The PDK used here is IHP SG13G2 with a modified .lib file: the timing, capacitance and power values were changed, while the .lef, .gds and wire RC files are unchanged. All results below are for the modified .lib, and differ from what the original PDK gives.

**src/rtl/uart_rx_deserializer.sv**
```systemverilog
// 8N1 UART receiver: oversampled start/data/stop recovery delivering bytes over valid/ready.
// Framing errors and overruns are reported as single-cycle pulses.
module uart_rx_deserializer #(
    parameter int CLK_FREQ_HZ = 100_000_000,
    parameter int BAUD        = 115200,
    parameter int OVERSAMPLE  = 16,
    parameter int DATA_BITS   = 8
) (
    input  logic                 CLK100MHZ,
    input  logic                 ck_rst,
    input  logic                 uart_rxd_out,
    output logic [DATA_BITS-1:0] rx_data,
    output logic                 rx_valid,
    input  logic                 rx_ready,
    output logic                 frame_err,
    output logic                 overrun
);

    localparam int DIV    = (CLK_FREQ_HZ + (BAUD * OVERSAMPLE) / 2) / (BAUD * OVERSAMPLE);
    localparam int TICK_W = (DIV > 1) ? $clog2(DIV) : 1;
    localparam int SAMP_W = $clog2(OVERSAMPLE);
    localparam int BIT_W  = (DATA_BITS > 1) ? $clog2(DATA_BITS) : 1;

    localparam logic [TICK_W-1:0] TICK_LAST = TICK_W'(DIV - 1);
    localparam logic [SAMP_W-1:0] SAMP_MID  = SAMP_W'(OVERSAMPLE / 2 - 1);
    localparam logic [SAMP_W-1:0] SAMP_LAST = SAMP_W'(OVERSAMPLE - 1);
    localparam logic [BIT_W-1:0]  BIT_LAST  = BIT_W'(DATA_BITS - 1);

    generate
        if (DIV < 1) begin : g_div_check
            $error("uart_rx_deserializer: clock too slow for BAUD*OVERSAMPLE (DIV < 1)");
        end
        if (OVERSAMPLE < 8 || (OVERSAMPLE % 2) != 0) begin : g_os_check
            $error("uart_rx_deserializer: OVERSAMPLE must be even and >= 8");
        end
    endgenerate

    typedef enum logic [2:0] {
        S_IDLE,
        S_START,
        S_DATA,
        S_STOP,
        S_WAIT_HIGH
    } state_e;

    state_e                state_q, state_d;
    logic                  sync1_q, sync2_q, sync3_q;
    logic [1:0]            settle_q, settle_d;
    logic                  armed_q, armed_d;
    logic [TICK_W-1:0]     tick_cnt_q, tick_cnt_d;
    logic [SAMP_W-1:0]     samp_cnt_q, samp_cnt_d;
    logic [BIT_W-1:0]      bit_idx_q, bit_idx_d;
    logic [DATA_BITS-1:0]  shift_q, shift_d;
    logic                  byte_done_q, byte_done_d;
    logic [DATA_BITS-1:0]  rx_data_q, rx_data_d;
    logic                  rx_valid_q, rx_valid_d;
    logic                  frame_err_q, frame_err_d;
    logic                  overrun_q, overrun_d;

    logic rxs;
    logic fall;
    logic tick;
    logic mid_pt;
    logic bit_pt;

    assign rxs    = sync2_q;
    // A start edge only counts once the line has been seen high after reset,
    // so a line held low through reset release cannot fake a start bit.
    assign fall   = armed_q & sync3_q & ~sync2_q;
    assign tick   = (tick_cnt_q == TICK_LAST);
    assign mid_pt = tick && (samp_cnt_q == SAMP_MID);
    assign bit_pt = tick && (samp_cnt_q == SAMP_LAST);

    // NOTE: sequential state uses non-blocking assignments only; all next-state math lives in always_comb.
    always_ff @(posedge CLK100MHZ or negedge ck_rst) begin
        if (!ck_rst) begin
            state_q     <= S_IDLE;
            sync1_q     <= 1'b1;
            sync2_q     <= 1'b1;
            sync3_q     <= 1'b1;
            settle_q    <= '0;
            armed_q     <= 1'b0;
            tick_cnt_q  <= '0;
            samp_cnt_q  <= '0;
            bit_idx_q   <= '0;
            shift_q     <= '0;
            byte_done_q <= 1'b0;
            rx_data_q   <= '0;
            rx_valid_q  <= 1'b0;
            frame_err_q <= 1'b0;
            overrun_q   <= 1'b0;
        end else begin
            state_q     <= state_d;
            sync1_q     <= uart_rxd_out;
            sync2_q     <= sync1_q;
            sync3_q     <= sync2_q;
            settle_q    <= settle_d;
            armed_q     <= armed_d;
            tick_cnt_q  <= tick_cnt_d;
            samp_cnt_q  <= samp_cnt_d;
            bit_idx_q   <= bit_idx_d;
            shift_q     <= shift_d;
            byte_done_q <= byte_done_d;
            rx_data_q   <= rx_data_d;
            rx_valid_q  <= rx_valid_d;
            frame_err_q <= frame_err_d;
            overrun_q   <= overrun_d;
        end
    end

    always_comb begin
        state_d = state_q;
        unique case (state_q)
            S_IDLE:      if (fall)   state_d = S_START;
            S_START:     if (mid_pt) state_d = rxs ? S_IDLE : S_DATA;
            S_DATA:      if (bit_pt && bit_idx_q == BIT_LAST) state_d = S_STOP;
            S_STOP:      if (bit_pt) state_d = rxs ? S_IDLE : S_WAIT_HIGH;
            S_WAIT_HIGH: if (rxs)    state_d = S_IDLE;
            default:                 state_d = S_IDLE;
        endcase
    end

    // NOTE: every signal gets a default before any branch so no latch can be inferred.
    always_comb begin
        settle_d    = {settle_q[0], 1'b1};
        armed_d     = armed_q | (settle_q[1] & rxs);
        tick_cnt_d  = tick_cnt_q;
        samp_cnt_d  = samp_cnt_q;
        bit_idx_d   = bit_idx_q;
        shift_d     = shift_q;
        byte_done_d = 1'b0;
        frame_err_d = 1'b0;
        overrun_d   = 1'b0;
        rx_data_d   = rx_data_q;
        rx_valid_d  = rx_valid_q;

        if (state_q == S_IDLE) begin
            tick_cnt_d = '0;
            samp_cnt_d = '0;
            bit_idx_d  = '0;
        end else begin
            tick_cnt_d = tick ? '0 : tick_cnt_q + TICK_W'(1);
            if (tick) begin
                samp_cnt_d = (samp_cnt_q == SAMP_LAST) ? '0 : samp_cnt_q + SAMP_W'(1);
            end
        end

        unique case (state_q)
            S_START: if (mid_pt) samp_cnt_d = '0;
            S_DATA: begin
                if (bit_pt) begin
                    shift_d   = DATA_BITS'({rxs, shift_q} >> 1);
                    bit_idx_d = bit_idx_q + BIT_W'(1);
                end
            end
            S_STOP: begin
                if (bit_pt) begin
                    byte_done_d = rxs;
                    frame_err_d = ~rxs;
                end
            end
            default: ;
        endcase

        // Delivery one cycle after the mid-stop sample; a pending unconsumed byte wins.
        if (rx_valid_q && rx_ready) rx_valid_d = 1'b0;
        if (byte_done_q) begin
            if (!rx_valid_q || rx_ready) begin
                rx_data_d  = shift_q;
                rx_valid_d = 1'b1;
            end else begin
                overrun_d = 1'b1;
            end
        end
    end

    assign rx_data   = rx_data_q;
    assign rx_valid  = rx_valid_q;
    assign frame_err = frame_err_q;
    assign overrun   = overrun_q;

endmodule

```
**config.mk**
```make
export PLATFORM = ihp-sg13g2
export DESIGN_NAME = uart_rx_deserializer
export DESIGN_NICKNAME = d
export VERILOG_FILES = /design/src/rtl/uart_rx_deserializer.sv
export SDC_FILE = /design/constraint.sdc
export NUM_CORES = 1
export LEC_CHECK = 0
export ABC_AREA = 1
export BUFFER_PORTS_ARGS = -buffer_cell sg13g2_buf_2
export CAP_MARGIN = 20
export CORE_MARGIN = 18
export CORE_UTILIZATION = 40
export CTS_CLUSTER_SIZE = 5
export DETAILED_ROUTE_END_ITERATION = 10
export GPL_TIMING_DRIVEN = 0
export LIB_FILES = /design/modified/sg13g2_stdcell_typ_1p20V_25C.lib
export PLACE_DENSITY = 0.57
export SYNTH_ARGS = -nofsm -noshare
export SYNTH_HDL_FRONTEND = slang
export SYNTH_SLANG_ARGS = --single-unit
```
**constraint.sdc**
```tcl
create_clock -name CLK100MHZ -period 2 [get_ports CLK100MHZ]
set_input_delay 0.1 -clock CLK100MHZ [delete_from_list [all_inputs] [get_ports CLK100MHZ]]
set_output_delay 0.1 -clock CLK100MHZ [all_outputs]
set_load 0.01 [all_outputs]
```
**ihp-sg13g2_excerpts/config.mk**
```make
# From ihp-sg13g2/config.mk (excerpt)
# The design's config.mk overrides what is set with ?=.
export DONT_USE_CELLS += \
sg13g2_lgcp_1 \
sg13g2_sighold \
sg13g2_slgcp_1 \
sg13g2_dfrbp_2
export IO_PLACER_V ?= Metal2
export IO_PLACER_H ?= Metal3
export CORE_MARGIN ?= 17.5
export PLACE_DENSITY ?= 0.65
export MIN_ROUTING_LAYER    ?= Metal2
export MAX_ROUTING_LAYER    ?= Metal5
```
**ihp-sg13g2_excerpts/tech.lef**
```lef
# From ihp-sg13g2/lef/sg13g2_tech.lef (excerpt)
LAYER Metal2
  TYPE ROUTING ;
  DIRECTION VERTICAL ;
  PITCH 0.48 ;
  WIDTH 0.20 ;
END Metal2
LAYER Metal3
  TYPE ROUTING ;
  DIRECTION HORIZONTAL ;
  PITCH 0.42 ;
  WIDTH 0.20 ;
END Metal3
LAYER Metal4
  TYPE ROUTING ;
  DIRECTION VERTICAL ;
  PITCH 0.48 ;
  WIDTH 0.20 ;
END Metal4
LAYER Metal5
  TYPE ROUTING ;
  DIRECTION HORIZONTAL ;
  PITCH 0.42 ;
  WIDTH 0.20 ;
END Metal5
# From ihp-sg13g2/lef/sg13g2_stdcell.lef (excerpt)
SITE CoreSite
  CLASS CORE ;
  SIZE 0.48 BY 3.78 ;
END CoreSite
```
**ihp-sg13g2_excerpts/setRC.tcl**
```tcl
# From ihp-sg13g2/setRC.tcl (excerpt)
# kohm/um and pF/um, for estimates until the routed wires are extracted.
set_layer_rc -layer Metal2 -resistance 2.53519E-03 -capacitance 1.69121E-04
set_layer_rc -layer Metal3 -resistance 1.54329E-03 -capacitance 1.82832E-04
set_layer_rc -layer Metal4 -resistance 6.31424E-04 -capacitance 1.66454E-04
set_layer_rc -layer Metal5 -resistance 6.84051E-04 -capacitance 8.57431E-05
set_wire_rc -signal -resistance 2.07259E-03 -capacitance 1.73072E-04
set_wire_rc -clock -resistance 2.48603E-03 -capacitance 1.44812E-04
```
**ihp-sg13g2_excerpts/modified/cells.lib**
```liberty
/* modified .lib: these are not the original PDK's values */
/* Excerpt of the modified library that the flow read. It holds, for a selection of cell families,
   the type with the most total area after synthesis of run 1. Some cells of the worst setup path
   after layout of run 1 are included. Some of that path's arcs have their delay table, with only
   the index points near the path's slews and loads. The other tables are samples, cut to their
   first index points. Other cells, attributes and tables are omitted. */
/* /design/modified/sg13g2_stdcell_typ_1p20V_25C.lib (modified) */
library (sg13g2_stdcell_typ_1p20V_25C) {
  delay_model : table_lookup;
  capacitive_load_unit (1,pf);
  leakage_power_unit : "1pW";
  time_unit : "1ns";
  voltage_unit : "1V";
  input_threshold_pct_fall : 50;
  input_threshold_pct_rise : 50;
  nom_voltage : 1.2;
  output_threshold_pct_fall : 50;
  output_threshold_pct_rise : 50;
  slew_lower_threshold_pct_fall : 20;
  slew_lower_threshold_pct_rise : 20;
  slew_upper_threshold_pct_fall : 80;
  slew_upper_threshold_pct_rise : 80;
  power_lut_template (POWER_7x7ds1) {
    variable_1 : input_transition_time;
    variable_2 : total_output_net_capacitance;
  }
  lu_table_template (TIMING_DELAY_7x7ds1) {
    variable_1 : input_net_transition;
    variable_2 : total_output_net_capacitance;
  }
  power_lut_template (passive_POWER_7x1ds1) {
    variable_1 : input_transition_time;
  }
  cell (sg13g2_a21oi_1) {
    area : 9.072;
    cell_leakage_power : 81.2787;
    pin (Y) {
      direction : "output";
      function : "!((A1*A2)+B1)";
      timing () {
        related_pin : "A1";
        timing_sense : negative_unate;
        timing_type : combinational;
        cell_rise (TIMING_DELAY_7x7ds1) {
          index_1 ("0.0186, 0.0966");
          index_2 ("0.001, 0.0234, 0.039");
          values ( \
            "0.045972, 0.175129, 0.263361", \
            "0.0711948, 0.206939, 0.295587" \
          );
        }
      }
    }
    pin (A1) {
      direction : "input";
      capacitance : 0.0046113;
    }
    pin (A2) {
      direction : "input";
      capacitance : 0.00466572;
    }
    pin (B1) {
      direction : "input";
      capacitance : 0.00440378;
    }
  }
  cell (sg13g2_and2_1) {
    area : 9.072;
    cell_leakage_power : 101.831;
    pin (X) {
      direction : "output";
      function : "(A*B)";
      timing () {
        related_pin : "B";
        timing_sense : positive_unate;
        timing_type : combinational;
        cell_rise (TIMING_DELAY_7x7ds1) {
          index_1 ("0.0966, 0.174");
          index_2 ("0.001, 0.0234, 0.039");
          values ( \
            "0.116031, 0.195412, 0.245168", \
            "0.14006, 0.220807, 0.270628" \
          );
        }
      }
    }
    pin (A) {
      direction : "input";
      capacitance : 0.00322905;
    }
    pin (B) {
      direction : "input";
      capacitance : 0.00322087;
    }
  }
  cell (sg13g2_buf_1) {
    area : 7.2576;
    cell_leakage_power : 134.587;
    pin (X) {
      direction : "output";
      function : "A";
      timing () {
        related_pin : "A";
        timing_sense : positive_unate;
        timing_type : combinational;
        cell_fall (TIMING_DELAY_7x7ds1) {
          index_1 ("0.0966, 0.174, 0.3294");
          index_2 ("0.001, 0.0234");
          values ( \
            "0.082062, 0.136451", \
            "0.101204, 0.156925", \
            "0.127416, 0.186805" \
          );
        }
      }
    }
    pin (A) {
      direction : "input";
      capacitance : 0.002535;
    }
  }
  cell (sg13g2_dfrbpq_1) {
    area : 48.9888;
    cell_leakage_power : 398.202;
    pin (Q) {
      direction : "output";
      function : "IQ";
      timing () {
        related_pin : "CLK";
        timing_sense : non_unate;
        timing_type : rising_edge;
        cell_rise (TIMING_DELAY_7x7ds1) {
          index_1 ("0.0186, 0.0966");
          index_2 ("0.001, 0.0234, 0.039");
          values ( \
            "0.237594, 0.336765, 0.402605", \
            "0.294702, 0.394747, 0.460764" \
          );
        }
      }
    }
    pin (CLK) {
      direction : "input";
      capacitance : 0.00315744;
      internal_power () {
        rise_power (passive_POWER_7x1ds1) {
          index_1 ("0.0186, 0.0966");
          values ( \
            "0.0100526, 0.00970106" \
          );
        }
      }
    }
    pin (D) {
      direction : "input";
      capacitance : 0.00161837;
    }
    pin (RESET_B) {
      direction : "input";
      capacitance : 0.00579879;
    }
    ff (IQ,IQN) {
      clear : "RESET_B'";
      clocked_on : "CLK";
      next_state : "D";
    }
  }
  cell (sg13g2_inv_1) {
    area : 5.4432;
    cell_leakage_power : 79.384;
    pin (Y) {
      direction : "output";
      function : "!(A)";
      timing () {
        related_pin : "A";
        timing_sense : negative_unate;
        timing_type : combinational;
        cell_rise (TIMING_DELAY_7x7ds1) {
          index_1 ("0.0186, 0.0966, 0.174");
          index_2 ("0.001, 0.0234");
          values ( \
            "0.0246776, 0.101876", \
            "0.0478001, 0.152855", \
            "0.0593512, 0.193236" \
          );
        }
      }
    }
    pin (A) {
      direction : "input";
      capacitance : 0.00381371;
    }
  }
  cell (sg13g2_mux2_1) {
    area : 18.144;
    cell_leakage_power : 199.535;
    pin (X) {
      direction : "output";
      function : "(!S*A0)+(S*A1)";
      timing () {
        related_pin : "A0";
        timing_sense : positive_unate;
        timing_type : combinational;
        cell_rise (TIMING_DELAY_7x7ds1) {
          index_1 ("0.0186, 0.0966");
          index_2 ("0.001, 0.0234");
          values ( \
            "0.0816506, 0.154637", \
            "0.118354, 0.191684" \
          );
        }
      }
    }
    pin (A0) {
      direction : "input";
      capacitance : 0.00361472;
    }
    pin (A1) {
      direction : "input";
      capacitance : 0.00374999;
    }
    pin (S) {
      direction : "input";
      capacitance : 0.0065654;
    }
  }
  cell (sg13g2_nand2_1) {
    area : 7.2576;
    cell_leakage_power : 60.1217;
    pin (Y) {
      direction : "output";
      function : "!(A*B)";
      internal_power () {
        related_pin : "B";
        rise_power (POWER_7x7ds1) {
          index_1 ("0.0186, 0.0966");
          index_2 ("0.001, 0.0234");
          values ( \
            "0.0020716, 0.00222829", \
            "0.00190959, 0.00208372" \
          );
        }
      }
    }
    pin (A) {
      direction : "input";
      capacitance : 0.00392486;
    }
    pin (B) {
      direction : "input";
      capacitance : 0.00405024;
    }
  }
  cell (sg13g2_nand2_2) {
    area : 10.8864;
    pin (Y) {
      direction : "output";
      function : "!(A*B)";
      timing () {
        related_pin : "B";
        timing_sense : negative_unate;
        timing_type : combinational;
        cell_fall (TIMING_DELAY_7x7ds1) {
          index_1 ("0.0966, 0.174");
          index_2 ("0.001, 0.0468");
          values ( \
            "0.0797241, 0.236513", \
            "0.0983096, 0.280367" \
          );
        }
      }
    }
    pin (A) {
      direction : "input";
      capacitance : 0.0076046;
    }
    pin (B) {
      direction : "input";
      capacitance : 0.00776986;
    }
  }
  cell (sg13g2_nor2_1) {
    area : 7.2576;
    cell_leakage_power : 92.0451;
    pin (Y) {
      direction : "output";
      function : "!(A+B)";
      timing () {
        related_pin : "A";
        timing_sense : negative_unate;
        timing_type : combinational;
        cell_fall (TIMING_DELAY_7x7ds1) {
          index_1 ("0.0186, 0.0966");
          index_2 ("0.001, 0.0234");
          values ( \
            "0.0397323, 0.121122", \
            "0.08127, 0.19473" \
          );
        }
      }
    }
    pin (A) {
      direction : "input";
      capacitance : 0.003588;
    }
    pin (B) {
      direction : "input";
      capacitance : 0.00344449;
    }
  }
  cell (sg13g2_o21ai_1) {
    area : 9.072;
    cell_leakage_power : 134.238;
    pin (Y) {
      direction : "output";
      function : "!((A1+A2)*B1)";
      timing () {
        related_pin : "A2";
        timing_sense : negative_unate;
        timing_type : combinational;
        cell_rise (TIMING_DELAY_7x7ds1) {
          index_1 ("0.0186, 0.0966, 0.174");
          index_2 ("0.001, 0.0234");
          values ( \
            "0.0549748, 0.203382", \
            "0.0826236, 0.236872", \
            "0.102029, 0.269587" \
          );
        }
      }
      internal_power () {
        related_pin : "B1";
        rise_power (POWER_7x7ds1) {
          index_1 ("0.0186, 0.0966");
          index_2 ("0.001, 0.0234");
          values ( \
            "0.00132913, 0.00173218", \
            "0.00120876, 0.00154695" \
          );
        }
      }
    }
    pin (A1) {
      direction : "input";
      capacitance : 0.00441673;
    }
    pin (A2) {
      direction : "input";
      capacitance : 0.00437619;
    }
    pin (B1) {
      direction : "input";
      capacitance : 0.00420462;
    }
  }
  cell (sg13g2_tiehi) {
    area : 7.2576;
    cell_leakage_power : 69.6793;
    pin (L_HI) {
      direction : "output";
      function : "1";
    }
  }
  cell (sg13g2_xor2_1) {
    area : 14.5152;
    cell_leakage_power : 158.943;
    pin (X) {
      direction : "output";
      function : "(A^B)";
      timing () {
        related_pin : "A";
        timing_sense : non_unate;
        timing_type : combinational;
        cell_rise (TIMING_DELAY_7x7ds1) {
          index_1 ("0.0186, 0.0966, 0.174");
          index_2 ("0.001, 0.0234, 0.039");
          values ( \
            "0.0569644, 0.184947, 0.272602", \
            "0.0847194, 0.217054, 0.304994", \
            "0.101704, 0.244081, 0.332758" \
          );
        }
      }
    }
    pin (A) {
      direction : "input";
      capacitance : 0.00620489;
    }
    pin (B) {
      direction : "input";
      capacitance : 0.00554646;
    }
  }
}
```
# results with the modified .lib
# Yosys cells after proc, flatten, opt, wreduce, memory -nomap -nowiden
# Cells that the tools add are included.
[word_totals] rom_bits=0 latchBits=0 memories=0 ff_bits=42 out_inout_bits=11 mem_bits_rw=0 in_bits=4
[classes] eq_ne=13 shifts=0 n_div=0 bitwise=5 mux=27 n_reduce_logical=10 addsub=3 magnitude_cmp=0 multipliers=0
[op_table] operator="$mux W3" count=9
[op_table] operator="$mux W4" count=5
[op_table] operator="$pmux W3 S5" count=1
[op_table] operator="$mux W6" count=2
[op_table] operator="$ne A2 B2 Y1 const B" count=5
[op_table] operator="$mux W1" count=9
[op_table] operator="$add A6 B1 Y6 const B" count=1
[op_table] operator="$eq A3 B2 Y1 const B" count=2
[op_table] operator="$eq A3 B3 Y1 const B" count=2
[op_table] operator="$eq A6 B6 Y1 const B" count=1
[op_table] operator="$reduce_and A5 Y1" count=1
[op_table] operator="$add A4 B1 Y4 const B" count=1
[op_table] operator="$eq A4 B3 Y1 const B" count=1
[op_table] operator="$eq A4 B4 Y1 const B" count=1
[op_table] operator="$logic_and A1 B1 Y1" count=4
[op_table] operator="$reduce_and A2 Y1" count=2
[op_table] operator="$add A3 B1 Y3 const B" count=1
[op_table] operator="$and A1 B1 Y1" count=3
[op_table] operator="$eq A3 B1 Y1 const B" count=1
[op_table] operator="$logic_not A3 Y1" count=1
[op_table] operator="$mux W2" count=1
[op_table] operator="$logic_not A1 Y1" count=1
[op_table] operator="$logic_or A1 B1 Y1" count=1
[op_table] operator="$not A1 Y1" count=1
[op_table] operator="$or A1 B1 Y1" count=1

# Logic depth before layout (Yosys ltp)
# Gate-level depths: netlist of run 1.
[logic_depth] word_depth=6 ltp_mapped=10

# Least setup slack after synthesis of run 1
# No wires, ideal clock.
[synth_timing] kind="register -> register" start="register tick_cnt_q[0]" end="register bit_idx_q[2]" period_less_slack_ns=1.857 setup_ns=0.192 t_arrival_ns=1.665 slack_ns=0.143 required_ns=1.808 path_stages_with_launch=9 path_cell_list="dfrbpq_1 -> and2_1 -> and3_1 -> nand4_1 -> nor2_2 -> nand2_2 -> buf_4 -> o21ai_1 -> nor2_1"
[synth_between] elab_chain_len=4
[synth_rtl] item="from (decl)" line_no="50" source="logic [TICK_W-1:0] tick_cnt_q, tick_cnt_d;"
[synth_rtl] item="from (signal assigned)" line_no="99" source="tick_cnt_q <= tick_cnt_d;"
[synth_rtl] item="$eq A6 B6 Y1" line_no="70" source="assign tick = (tick_cnt_q == TICK_LAST);"
[synth_rtl] item="$logic_and A1 B1 Y1" line_no="72" source="assign bit_pt = tick && (samp_cnt_q == SAMP_LAST);"
[synth_rtl] item="$mux W3" line_no="151" source="if (bit_pt) begin"
[synth_rtl] item="$mux W3" line_no="148" source="unique case (state_q)"
[synth_rtl] item="net bit_idx_d[2]" line_no="52" source="logic [BIT_W-1:0] bit_idx_q, bit_idx_d;"
[synth_rtl] item="to (signal assigned)" line_no="101" source="bit_idx_q <= bit_idx_d;"
[synth_rtl] item="to (decl)" line_no="52"
# The timed path passes the listed nets, and every way through them passes these cells.
# A chain may end at the register's enable or synchronous reset.

# Final worst setup path of run 1
[layout_timing] start="register tick_cnt_q[2]" end="register bit_idx_q[2]"
# Same word-level chain as after synthesis.

# Use of the excerpt's cells after synthesis of run 1
[synth_cell_usage] lib_cell="dfrbpq_1" count=42 area_um2=2057.5
[synth_cell_usage] lib_cell="o21ai_1" count=23 area_um2=208.7
[synth_cell_usage] lib_cell="nand2_1" count=22 area_um2=159.7
[synth_cell_usage] lib_cell="inv_1" count=26 area_um2=141.5
[synth_cell_usage] lib_cell="mux2_1" count=6 area_um2=108.9
[synth_cell_usage] lib_cell="nor2_1" count=15 area_um2=108.9
[synth_cell_usage] lib_cell="a21oi_1" count=9 area_um2=81.6
[synth_cell_usage] lib_cell="and2_1" count=3 area_um2=27.2
[synth_cell_usage] lib_cell="buf_1" count=2 area_um2=14.5
[synth_cell_usage] lib_cell="xor2_1" count=1 area_um2=14.5
[synth_cell_usage] lib_cell="nand2_2" count=1 area_um2=10.9
[synth_cell_usage] lib_cell="tiehi" count=1 area_um2=7.3
[synth_cell_usage] lib_cell="types not in the excerpt (12)" count=23 area_um2=241.3
[synth_cell_usage] lib_cell="total" count=174 area_um2=3182.5

# Cell delays on the worst setup path of the routed design of run 1
# With extracted wires. A load is pins plus wire; the timer also models wire resistance, so a delay can differ from the table's value at that load.
[layout_launch] kind="register -> register" launch_clock_arrival_ns=0.2194
[layout_arcs] lib_cell="dfrbpq_1" arc="CLK -> Q" edge_in_out="rise -> rise" wire_delay_in_ns=0.0000 input_slew_ns=0.0452 load_pF=0.0158 cell_delay_ns=0.3228 out_arrival_ns=0.5423
[layout_arcs] lib_cell="and2_1" arc="B -> X" edge_in_out="rise -> rise" wire_delay_in_ns=0.0002 input_slew_ns=0.1102 load_pF=0.0102 cell_delay_ns=0.1528 out_arrival_ns=0.6953
[layout_arcs] lib_cell="and3_1" arc="B -> X" edge_in_out="rise -> rise" wire_delay_in_ns=0.0001 input_slew_ns=0.0616 load_pF=0.0120 cell_delay_ns=0.1748 out_arrival_ns=0.8703
[layout_arcs] lib_cell="nand4_1" arc="A -> Y" edge_in_out="rise -> fall" wire_delay_in_ns=0.0001 input_slew_ns=0.0745 load_pF=0.0029 cell_delay_ns=0.1269 out_arrival_ns=0.9972
[layout_arcs] lib_cell="buf_1" arc="A -> X" edge_in_out="fall -> fall" wire_delay_in_ns=0.0000 input_slew_ns=0.1122 load_pF=0.0114 cell_delay_ns=0.1112 out_arrival_ns=1.1085
[layout_arcs] lib_cell="nor2_2" arc="A -> Y" edge_in_out="fall -> rise" wire_delay_in_ns=0.0001 input_slew_ns=0.0440 load_pF=0.0155 cell_delay_ns=0.1449 out_arrival_ns=1.2535
[layout_arcs] lib_cell="nand2_2" arc="B -> Y" edge_in_out="rise -> fall" wire_delay_in_ns=0.0002 input_slew_ns=0.1390 load_pF=0.0258 cell_delay_ns=0.1820 out_arrival_ns=1.4357
[layout_arcs] lib_cell="buf_4" arc="A -> X" edge_in_out="fall -> fall" wire_delay_in_ns=0.0003 input_slew_ns=0.1400 load_pF=0.0187 cell_delay_ns=0.1212 out_arrival_ns=1.5572
[layout_arcs] lib_cell="buf_2" arc="A -> X" edge_in_out="fall -> fall" wire_delay_in_ns=0.0002 input_slew_ns=0.0315 load_pF=0.0465 cell_delay_ns=0.1230 out_arrival_ns=1.6804
[layout_arcs] lib_cell="o21ai_1" arc="A2 -> Y" edge_in_out="fall -> rise" wire_delay_in_ns=0.0004 input_slew_ns=0.0778 load_pF=0.0049 cell_delay_ns=0.1024 out_arrival_ns=1.7831
[layout_arcs] lib_cell="nor2_1" arc="A -> Y" edge_in_out="rise -> fall" wire_delay_in_ns=0.0000 input_slew_ns=0.0865 load_pF=0.0034 cell_delay_ns=0.0875 out_arrival_ns=1.8706
[layout_path_end] t_arrival_ns=1.8707 required_ns=2.0393 slack_ns=0.1687

# results with the modified .lib
==> flow_metrics.py, run 1 <==
metrics = {
    "status": {
        "status": "completed",
    },
    "synth": {
        "synth.most_common_cell": "dfrbpq_1",
        "synth_mux_area_share_pct": 3.42,
        "yosysTopAreaCell": "dfrbpq_1",
        "syn-num-nets": 178,
        "synth_area_leaders": "dfrbpq_1, o21ai_1, nand2_1, inv_1, nor2_1",
        "synth_warnings": 1,
        "yosysSeqAreaShare_pct": 64.7,
        "synthCells": 174,
        "ys.flop_type": "dfrbpq_1",
        "synth_cell_type_count": 24,
        "synthSimpleGateAreaFrac_pct": 16.0,
        "synth_top_area_share_pct": 64.7,
        "synth_common_cells": "dfrbpq_1, inv_1, o21ai_1",
        "synth.avg_cell_area_um2": 18.3,
        "syn-cell-area_um2": 3180,
        "synth_xor_xnor_area_share_pct": 0.456,
        "synth_comb_area_leader": "simple AND/OR/NAND/NOR gates",
        "synth_compound_area_share_pct": 9.52,
        "synth-seq-cells": 42,
    },
    "clock_network": {
        "cts_tree": "built",
        "root_buffer": "buf_4",
        "numCtsBuffers": 9,
        "clock_path_buffers": 2,
        "htree_levels": 3,
        "clock_latency_ps": 220,
        "path_clk_slew_ps": 50,
        "cts_sinks": 42,
    },
    "final_layout": {
        "syn_to_final_growth_pct": 14.0,
        "diodes": 0,
        "final_area_um2": 3630,
        "nFillCells": 462,
        "nets": 219,
        "final_util_pct": 47.0,
        "final_layout_size_suffix_gt1_share_pct": 17.4,
    },
    "sta": {
        "finalSetupTns_ps": 0,
        "post-route-min-period_ps": 1830,
        "drv_fanout": 0,
        "period_share_pct": 91.6,
        "setup_viol": 0,
        "fmax_ghz": 0.546,
        "grt_setup_unrepaired": "no",
        "hold_viol_final": 0,
        "fin_worst_skew_ps": 5.27,
        "worst_slew_pin_slew_ps": 518,
        "maxSlewViolCount": 0,
        "relSlewSlack_pct": 79.3,
        "worst_slack_ps": 169,
    },
    "detailed_routing": {
        "drt-total-wl_mm": 4.66,
        "drtIter0Drc": 64,
        "wl_per_cell_um": 21.3,
        "via_per_inst": 5.73,
        "vias": 1254,
        "final_antenna_net_count": 0,
        "drc": 0,
        "first_pass_iters": 4,
    },
    "power": {
        "p_leak_nw": 313,
        "power.density_nw_per_um2": 477,
        "p_sw_mw": 0.396,
        "clockPowerShare_pct": 22.5,
        "sw_frac_of_total_pct": 22.9,
        "fin_total_pwr_mw": 1.73,
        "p_seq_share_pct": 64.8,
        "p_comb_share_pct": 12.6,
        "peakVddDrop_v": 0.00782,
        "intPower_mw": 1.33,
    },
    "setup_path": {
        "r2r-start": "tick_cnt_q[2]$_DFF_PN0_",
        "worstPathArrival_ps": 1870,
        "cp-start-kind": "flip-flop",
        "critPathKind": "flip-flop to flip-flop",
        "worstPathRequired_ps": 2040,
        "worstReg2RegEnd": "bit_idx_q[2]$_DFF_PN0_",
        "crit_path_end_kind": "flip-flop",
        "crit_fanout": 8,
        "reg2reg_slack_ps": 170,
        "rr_worst_depth": 10,
    },
    "grt": {
        "grt_max_degree": 9,
        "grt_pass1_wl_mm": 7.60,
        "overflow": 0,
        "grt_pass1_vias": 1272,
        "track_usage_pct": 4.43,
        "antenna_found_initial": 0,
    },
    "placed_design": {
        "place_ws_ps": -256,
        "io_buffers": 14,
        "routabilityCongestion": 0.447,
        "dp_hpwl_mm": 3.42,
        "place_area_um2": 3390,
    },
    "job": {
        "maxCapViolations": 0,
    },
    "die": {
        "core-area_um2": 7720,
        "fp.dieW_um": 125,
        "start_util_pct": 41.2,
        "rows": 23,
        "dieHeight_um": 125,
        "io_pins": 15,
        "taps": 0,
        "die_area_um2": 15700,
    },
    "min_path": {
        "min_from": "rx_ready",
        "hp-class": "input pin to flip-flop",
        "whs_path_depth": 2,
        "hold_path_end": "rx_valid$_DFF_PN0_",
    },
}
## per-stage QoR
step | hold slack [ps] | cells
CTS | 43.0 | 218
floorplan | 174 | 174
detailed placement | 237 | 199
finish | 58.2 | 219
global route | 31.2 | 219
global placement | 235 | 188
## routing by layer
| layer | vias to the layer above | global-route usage [%] | wire length (um) |
|---|---|---|---|
| Metal5 | - | 0 | 0 |
| Metal4 | 0 | 0 | 69 |
| Metal3 | 21 | 6.49 | 1840 |
| Metal2 | 548 | 11.9 | 2750 |
| Metal1 | 685 | - | - |
## power by group through the flow
stage	Sequential, mW	Clock [mW]	Combinational [mW]
global placement	1.13	0	0.201
global route	1.12	0.436	0.246
finish	1.12	0.389	0.218
detailed placement	1.13	0	0.216
CTS	1.12	0.402	0.219
floorplan	1.12	0	0.157
## worst max path at each step
stage,from,end
after floorplan,tick_cnt_q[0]$_DFF_PN0_,bit_idx_q[2]$_DFF_PN0_
after global placement,tick_cnt_q[0]$_DFF_PN0_,bit_idx_q[2]$_DFF_PN0_
after detailed placement,tick_cnt_q[0]$_DFF_PN0_,bit_idx_q[2]$_DFF_PN0_
after CTS,tick_cnt_q[0]$_DFF_PN0_,bit_idx_q[2]$_DFF_PN0_
after global routing,tick_cnt_q[1]$_DFF_PN0_,state_q[2]$_DFFE_PN0P_
final,tick_cnt_q[2]$_DFF_PN0_,bit_idx_q[2]$_DFF_PN0_
## layout make-up
cell class,instances,area (um2),area share [%]
tie cells,1,7.26,0.200
inverters,27,152,4.20
flip-flops and latches,42,2060,56.8
multi-input cells,101,936,25.8
repair buffers,30,256,7.05
plain buffers,3,29.0,0.800
clock buffers,15,185,5.10
## cells by family after synthesis
| logic type | after synthesis |
|---|---|
| AND/OR/NAND/NOR | 61 |
| flip-flops | 42 |
| AO/OA/AOI/OAI | 33 |
| buffers and inverters | 30 |
| multiplexers | 6 |
| XOR/XNOR | 1 |
| other | 1 |
## sequential cells by signal (all words and copies together), names as in the netlist
signal       count
rx_valid         1
sync3_q          1
armed_q          1
samp_cnt_q       4
byte_done_q      1
tick_cnt_q       6
shift_q          8
settle_q         2
rxs              1
state_q          3
bit_idx_q        3
rx_data          8
frame_err        1
sync1_q          1
overrun          1
## timing repair
action / in CTS / in global routing
setup endpoints to repair: 12 / 8
pin swaps: 1 / 1
endpoints found under the hold margin: 1 / 0
resized for setup: 0 / 4
setup buffers: 3 / 1
hold buffers: 1 / 0
## cells in the final DEF, fill, tap and decap left out, drive strengths merged
cell	n
a21oi	9
a21o	1
xor2	1
nor3	5
nor2b	2
and2	3
inv	27
nand4	2
o21ai	23
nor2	17
and3	2
nand2b	1
mux2	6
dfrbpq	42
nor4	2
buf	47
nand3b	1
nand3	3
dlygate4sd3	1
tiehi	1
nand2	23
## worst max-delay path, cell delays in order, from the launching register on
cell and delay (ps):
dfrbpq_1 320, and2_1 150, and3_1 170, nand4_1 130, buf_1 110, nor2_2 140, nand2_2 180, buf_4 120
buf_2 120, o21ai_1 100, nor2_1 90
(Power assumes the default switching activity.)
==> run 2, diff against run 1 <==
- CTS_CLUSTER_DIAMETER: unset -> 100
- clock period: 2 -> 1.93 ns (I/O delays scaled with it)
# results with the modified .lib
==> flow_metrics.py, run 2 (synthesis results as in run 1) <==
metrics = {
    "status": {
        "status": "completed",
    },
    "detailed_routing": {
        "wl_metal2_mm": 2.75,
        "first_pass_iters": 4,
        "wl_per_cell_um": 21.2,
        "metal3_length_mm": 1.84,
        "metal4_length_um": 58,
        "drtIter0Drc": 53,
        "drt-total-wl_mm": 4.65,
        "final_antenna_net_count": 0,
        "via_per_inst": 5.71,
        "drc": 0,
        "vias": 1251,
    },
    "min_path": {
        "hp-class": "input pin to flip-flop",
    },
    "sta": {
        "worst_slew_pin_slew_ps": 518,
        "fmax_ghz": 0.546,
        "drv_fanout": 0,
        "period_share_pct": 94.9,
        "grt_setup_unrepaired": "yes",
        "post-route-min-period_ps": 1830,
        "setup_viol": 0,
        "maxSlewViolCount": 0,
        "finalSetupTns_ps": 0,
        "relSlewSlack_pct": 79.3,
        "hold_viol_final": 0,
        "fin_worst_skew_ps": 5.37,
    },
    "placed_design": {
        "dp_hpwl_mm": 3.42,
        "routabilityCongestion": 0.447,
        "io_buffers": 14,
    },
    "clock_network": {
        "cts_sinks": 42,
        "clock_path_buffers": 2,
        "clock_latency_ps": 220,
        "path_clk_slew_ps": 50,
        "numCtsBuffers": 9,
        "cts_tree": "built",
        "htree_levels": 3,
        "root_buffer": "buf_4",
    },
    "final_layout": {
        "syn_to_final_growth_pct": 14.1,
        "mostFrequentLayoutCell": "dfrbpq_1",
        "nFillCells": 462,
        "layout_common_cells": "dfrbpq_1, inv_1, o21ai_1",
        "diodes": 0,
        "final_layout_size_suffix_gt1_share_pct": 17.8,
        "nets": 219,
    },
    "power": {
        "p_seq_share_pct": 64.8,
        "power.density_nw_per_um2": 493,
        "fin_total_pwr_mw": 1.79,
        "p_comb_share_pct": 12.6,
        "peakVddDrop_v": 0.00797,
        "clockPowerShare_pct": 22.5,
        "p_leak_nw": 312,
        "intPower_mw": 1.38,
        "sw_frac_of_total_pct": 22.9,
        "p_sw_mw": 0.410,
    },
    "grt": {
        "antenna_found_initial": 0,
        "grt_pass1_wl_mm": 7.60,
        "grt_pass1_vias": 1272,
        "grt_max_degree": 9,
        "track_usage_pct": 4.43,
        "overflow": 0,
    },
    "setup_path": {
        "critPathKind": "flip-flop to flip-flop",
        "crit_fanout": 8,
        "cp-start-kind": "flip-flop",
        "worstPathRequired_ps": 1970,
        "crit_path_end_kind": "flip-flop",
        "worstPathArrival_ps": 1870,
    },
    "die": {
        "fp.dieW_um": 125,
        "dieHeight_um": 125,
        "core-area_um2": 7720,
        "rows": 23,
        "die_area_um2": 15700,
        "io_pins": 15,
        "taps": 0,
        "start_util_pct": 41.2,
    },
    "job": {
        "maxCapViolations": 0,
    },
}
==> run 2: cell count changes in the layout (fill, tap and decap cells not counted) <==
cell     change
nor2b_2      +1
nor2b_1      -1
==> run 2: routing by layer <==
metal | up-vias | part of all wire, % | track usage (%)
Metal3 | 19 | 40 | 6.49
Metal4 | 0 | 1.2 | 0
Metal2 | 547 | 59 | 11.9
Metal1 | 685 | - | -
Metal5 | - | 0 | 0
==> run 2: stage by stage <==
stage	setup WS [ps]	hold slack (ps)	instances	util (%)	instance area (um2)
floorplan	73.4	170	174	-	3180
global placement	-157	232	188	42.9	3310
detailed placement	-326	233	199	43.9	3390
CTS	19.2	39.5	218	46.8	3610
global route	-46.8	27.7	219	47.0	3630
finish	98.9	54.7	219	47.0	3630
==> run 2: cell type report <==
class	instances	area (um2)	share of cell area (%)
Inverter	27	152	4.20
Sequential cell	42	2060	56.8
Multi-Input combinational cell	101	940	25.9
Buffer	3	29.0	0.800
Timing Repair Buffer	30	256	7.05
Clock buffer	15	185	5.10
Tie cell	1	7.26	0.200
==> run 2: final timing paths <==
| path | startpoint | endpoint | slack, ps | cells after the start |
|---|---|---|---|---|
| max | tick_cnt_q[2]$_DFF_PN0_ | bit_idx_q[2]$_DFF_PN0_ | 100 | 10 |
| min | rx_ready | rx_valid$_DFF_PN0_ | 50 | 2 |
| max reg2reg | tick_cnt_q[2]$_DFF_PN0_ | bit_idx_q[2]$_DFF_PN0_ | 100 | 10 |
| min reg2reg | sync1_q$_DFF_PN1_ | rxs$_DFF_PN1_ | 300 | 0 |
| max in group asynchronous | ck_rst | sync3_q$_DFF_PN1_ | 1320 | 3 |
| min in group asynchronous | ck_rst | state_q[0]$_DFFE_PN0P_ | 270 | 2 |
==> run 2: critical path, cell delays in order (launching register included) <==
cell and delay, ps:
dfrbpq_1 320, and2_1 150, and3_1 170, nand4_1 130
buf_1 110, nor2_2 140, nand2_2 180, buf_4 120
buf_2 120, o21ai_1 100, nor2_1 90
==> run 2: repair_timing <==
action	CTS	global route
gates cloned	0	0
hold buffers	1	0
setup endpoints to repair	12	14
pin swaps	1	1
gates resized for setup	0	5
hold endpoints to repair	1	0
setup buffers	3	1
==> run 2: power by group through the flow <==
stage / clock network (mW) / registers, mW / logic, mW
final: 0.404 / 1.16 / 0.226
after global routing: 0.452 / 1.16 / 0.255
after CTS: 0.416 / 1.16 / 0.227
after detailed placement: 0 / 1.17 / 0.224
after global placement: 0 / 1.17 / 0.208
after floorplan: 0 / 1.16 / 0.163
==> run 3, diff against run 2 <==
==> constraint.sdc (replaced) <==
create_clock -name CLK100MHZ -period 1.93 [get_ports CLK100MHZ]
set_input_delay 0.4825 -clock CLK100MHZ [delete_from_list [all_inputs] [get_ports CLK100MHZ]]
set_output_delay 0.4825 -clock CLK100MHZ [all_outputs]
set_load 0.01 [all_outputs]
# results with the modified .lib
==> flow_metrics.py, run 3 (synthesis results as in run 1) <==
metrics = {
    "sta": {
        "period_share_pct": 94.9,
        "post-route-min-period_ps": 1830,
        "grt_setup_unrepaired": "yes",
        "fmax_ghz": 0.546,
        "fin_worst_skew_ps": 5.49,
        "maxSlewViolCount": 0,
        "hold_viol_final": 0,
        "drv_fanout": 0,
        "relSlewSlack_pct": 79.3,
        "worst_slew_pin_slew_ps": 518,
        "setup_viol": 0,
    },
    "grt": {
        "top_usage_layer": "Metal2",
        "overflow": 0,
        "antenna_found_initial": 0,
        "grt_max_degree": 9,
        "grt_pass1_vias": 1267,
        "track_usage_pct": 4.43,
        "grt_pass1_wl_mm": 7.59,
        "gr-usage-metal2_pct": 11.9,
        "use_metal4_pct": 0,
        "metal3_usage_pct": 6.49,
    },
    "setup_path": {
        "crit_path_start": "tick_cnt_q[2]$_DFF_PN0_",
        "cp-start-kind": "flip-flop",
        "slowest_stage": "dfrbpq_1",
        "worstPathArrival_ps": 1870,
        "crit_path_end_kind": "flip-flop",
        "critPathKind": "flip-flop to flip-flop",
        "max_stage_delay_ps": 320,
        "r2r-start": "tick_cnt_q[2]$_DFF_PN0_",
        "path_cells": "and2_1 -> and3_1 -> nand4_1 -> buf_1 -> nor2_2 -> nand2_2 -> buf_4 -> buf_2 -> o21ai_1 -> nor2_1",
        "worstPathRequired_ps": 1970,
        "crit_fanout": 8,
    },
    "die": {
        "io_pins": 15,
        "die_area_um2": 15700,
        "start_util_pct": 41.2,
        "rows": 23,
        "dieHeight_um": 125,
        "taps": 0,
        "core-area_um2": 7720,
        "fp.dieW_um": 125,
    },
    "placed_design": {
        "dp.cells": 199,
        "dp_hpwl_mm": 3.42,
        "routabilityCongestion": 0.447,
        "io_buffers": 14,
    },
    "clock_network": {
        "numCtsBuffers": 9,
        "root_buffer": "buf_4",
        "cts_sinks": 42,
        "cts_tree": "built",
        "clock_latency_ps": 220,
        "clock_path_buffers": 2,
        "path_clk_slew_ps": 50,
        "ctsHoldBuffers": 0,
        "htree_levels": 3,
    },
    "final_layout": {
        "final_layout_size_suffix_gt1_share_pct": 17.9,
        "mostFrequentLayoutCell": "dfrbpq_1",
        "diodes": 0,
        "stdcell_count": 218,
        "nets": 218,
        "layout_common_cells": "dfrbpq_1, inv_1, o21ai_1",
        "syn_to_final_growth_pct": 13.6,
    },
    "power": {
        "sw_frac_of_total_pct": 22.9,
        "p_sw_mw": 0.409,
        "peakVddDrop_v": 0.00797,
        "power.density_nw_per_um2": 495,
        "intPower_mw": 1.38,
        "fin_total_pwr_mw": 1.79,
        "p_leak_nw": 313,
        "p_comb_share_pct": 12.6,
        "p_seq_share_pct": 64.9,
        "clockPowerShare_pct": 22.5,
    },
    "detailed_routing": {
        "drtIter0Drc": 65,
        "first_pass_iters": 4,
        "drc": 0,
        "vias": 1252,
        "drt-total-wl_mm": 4.66,
        "wl_per_cell_um": 21.4,
        "final_antenna_net_count": 0,
        "via_per_inst": 5.74,
    },
    "status": {
        "status": "completed",
    },
    "job": {
        "maxCapViolations": 0,
    },
    "min_path": {
        "min_from": "sync1_q$_DFF_PN1_",
        "hp-class": "flip-flop to flip-flop",
    },
}
[run 3: per-layer routing]
layer | wire length [um] | vias up
Metal1 | - | 682
Metal2 | 2730 | 550
Metal3 | 1840 | 20
Metal4 | 90 | 0
Metal5 | 0 | -
[run 3: final timing paths]
| kind | end | depth (start not counted) | slack, ps |
|---|---|---|---|
| setup / recovery | bit_idx_q[2]$_DFF_PN0_ | 10 | 100 |
| hold / removal | rxs$_DFF_PN1_ | 0 | 300 |
| setup reg to reg | bit_idx_q[2]$_DFF_PN0_ | 10 | 100 |
| hold reg to reg | rxs$_DFF_PN1_ | 0 | 300 |
| max in group asynchronous | sync3_q$_DFF_PN1_ | 3 | 930 |
| min in group asynchronous | state_q[0]$_DFFE_PN0P_ | 2 | 660 |
[run 3: final cells by class]
| cell class | instances | area [um2] |
|---|---|---|
| buffer | 3 | 29.0 |
| clock buffer | 15 | 185 |
| fill | 463 | 4110 |
| inverter | 27 | 152 |
| multi-input combinational | 101 | 940 |
| sequential | 42 | 2060 |
| tie | 1 | 7.26 |
| timing repair buffer | 29 | 240 |
[run 3: timing repair]
item,in CTS,in global routing
endpoints found under the setup margin,12,14
gates cloned,0,0
gates resized for setup,0,5
setup buffers,3,1
pin swaps,1,1
[run 3: stage by stage]
stage	utilization (%)	hold WS (ps)	area [um2]	setup slack, ps	TNS (ps)
floorplan	-	284	3180	73.4	0
global placement	42.9	286	3310	-157	-1280
detailed placement	43.9	285	3390	-326	-2690
CTS	46.6	302	3600	19.2	0
global route	46.8	309	3610	-46.8	-46.8
finish	46.8	301	3610	98.6	0
[run 3: worst max-delay path, delay by kind of cell (launching register included)]
family          cells  cell delay [ps]
compound gates      1              100
buf+inv             3              350
flops               1              320
simple gates        6              870
[run 3: power groups by stage]
stage          Clock (mW)  Combinational (mW)  Sequential (mW)
2_1_floorplan           0               0.163             1.16
3_3_place_gp            0               0.208             1.17
3_5_place_dp            0               0.224             1.17
4_1_cts             0.416               0.226             1.16
5_1_grt             0.452               0.254             1.16
6_report            0.403               0.225             1.16
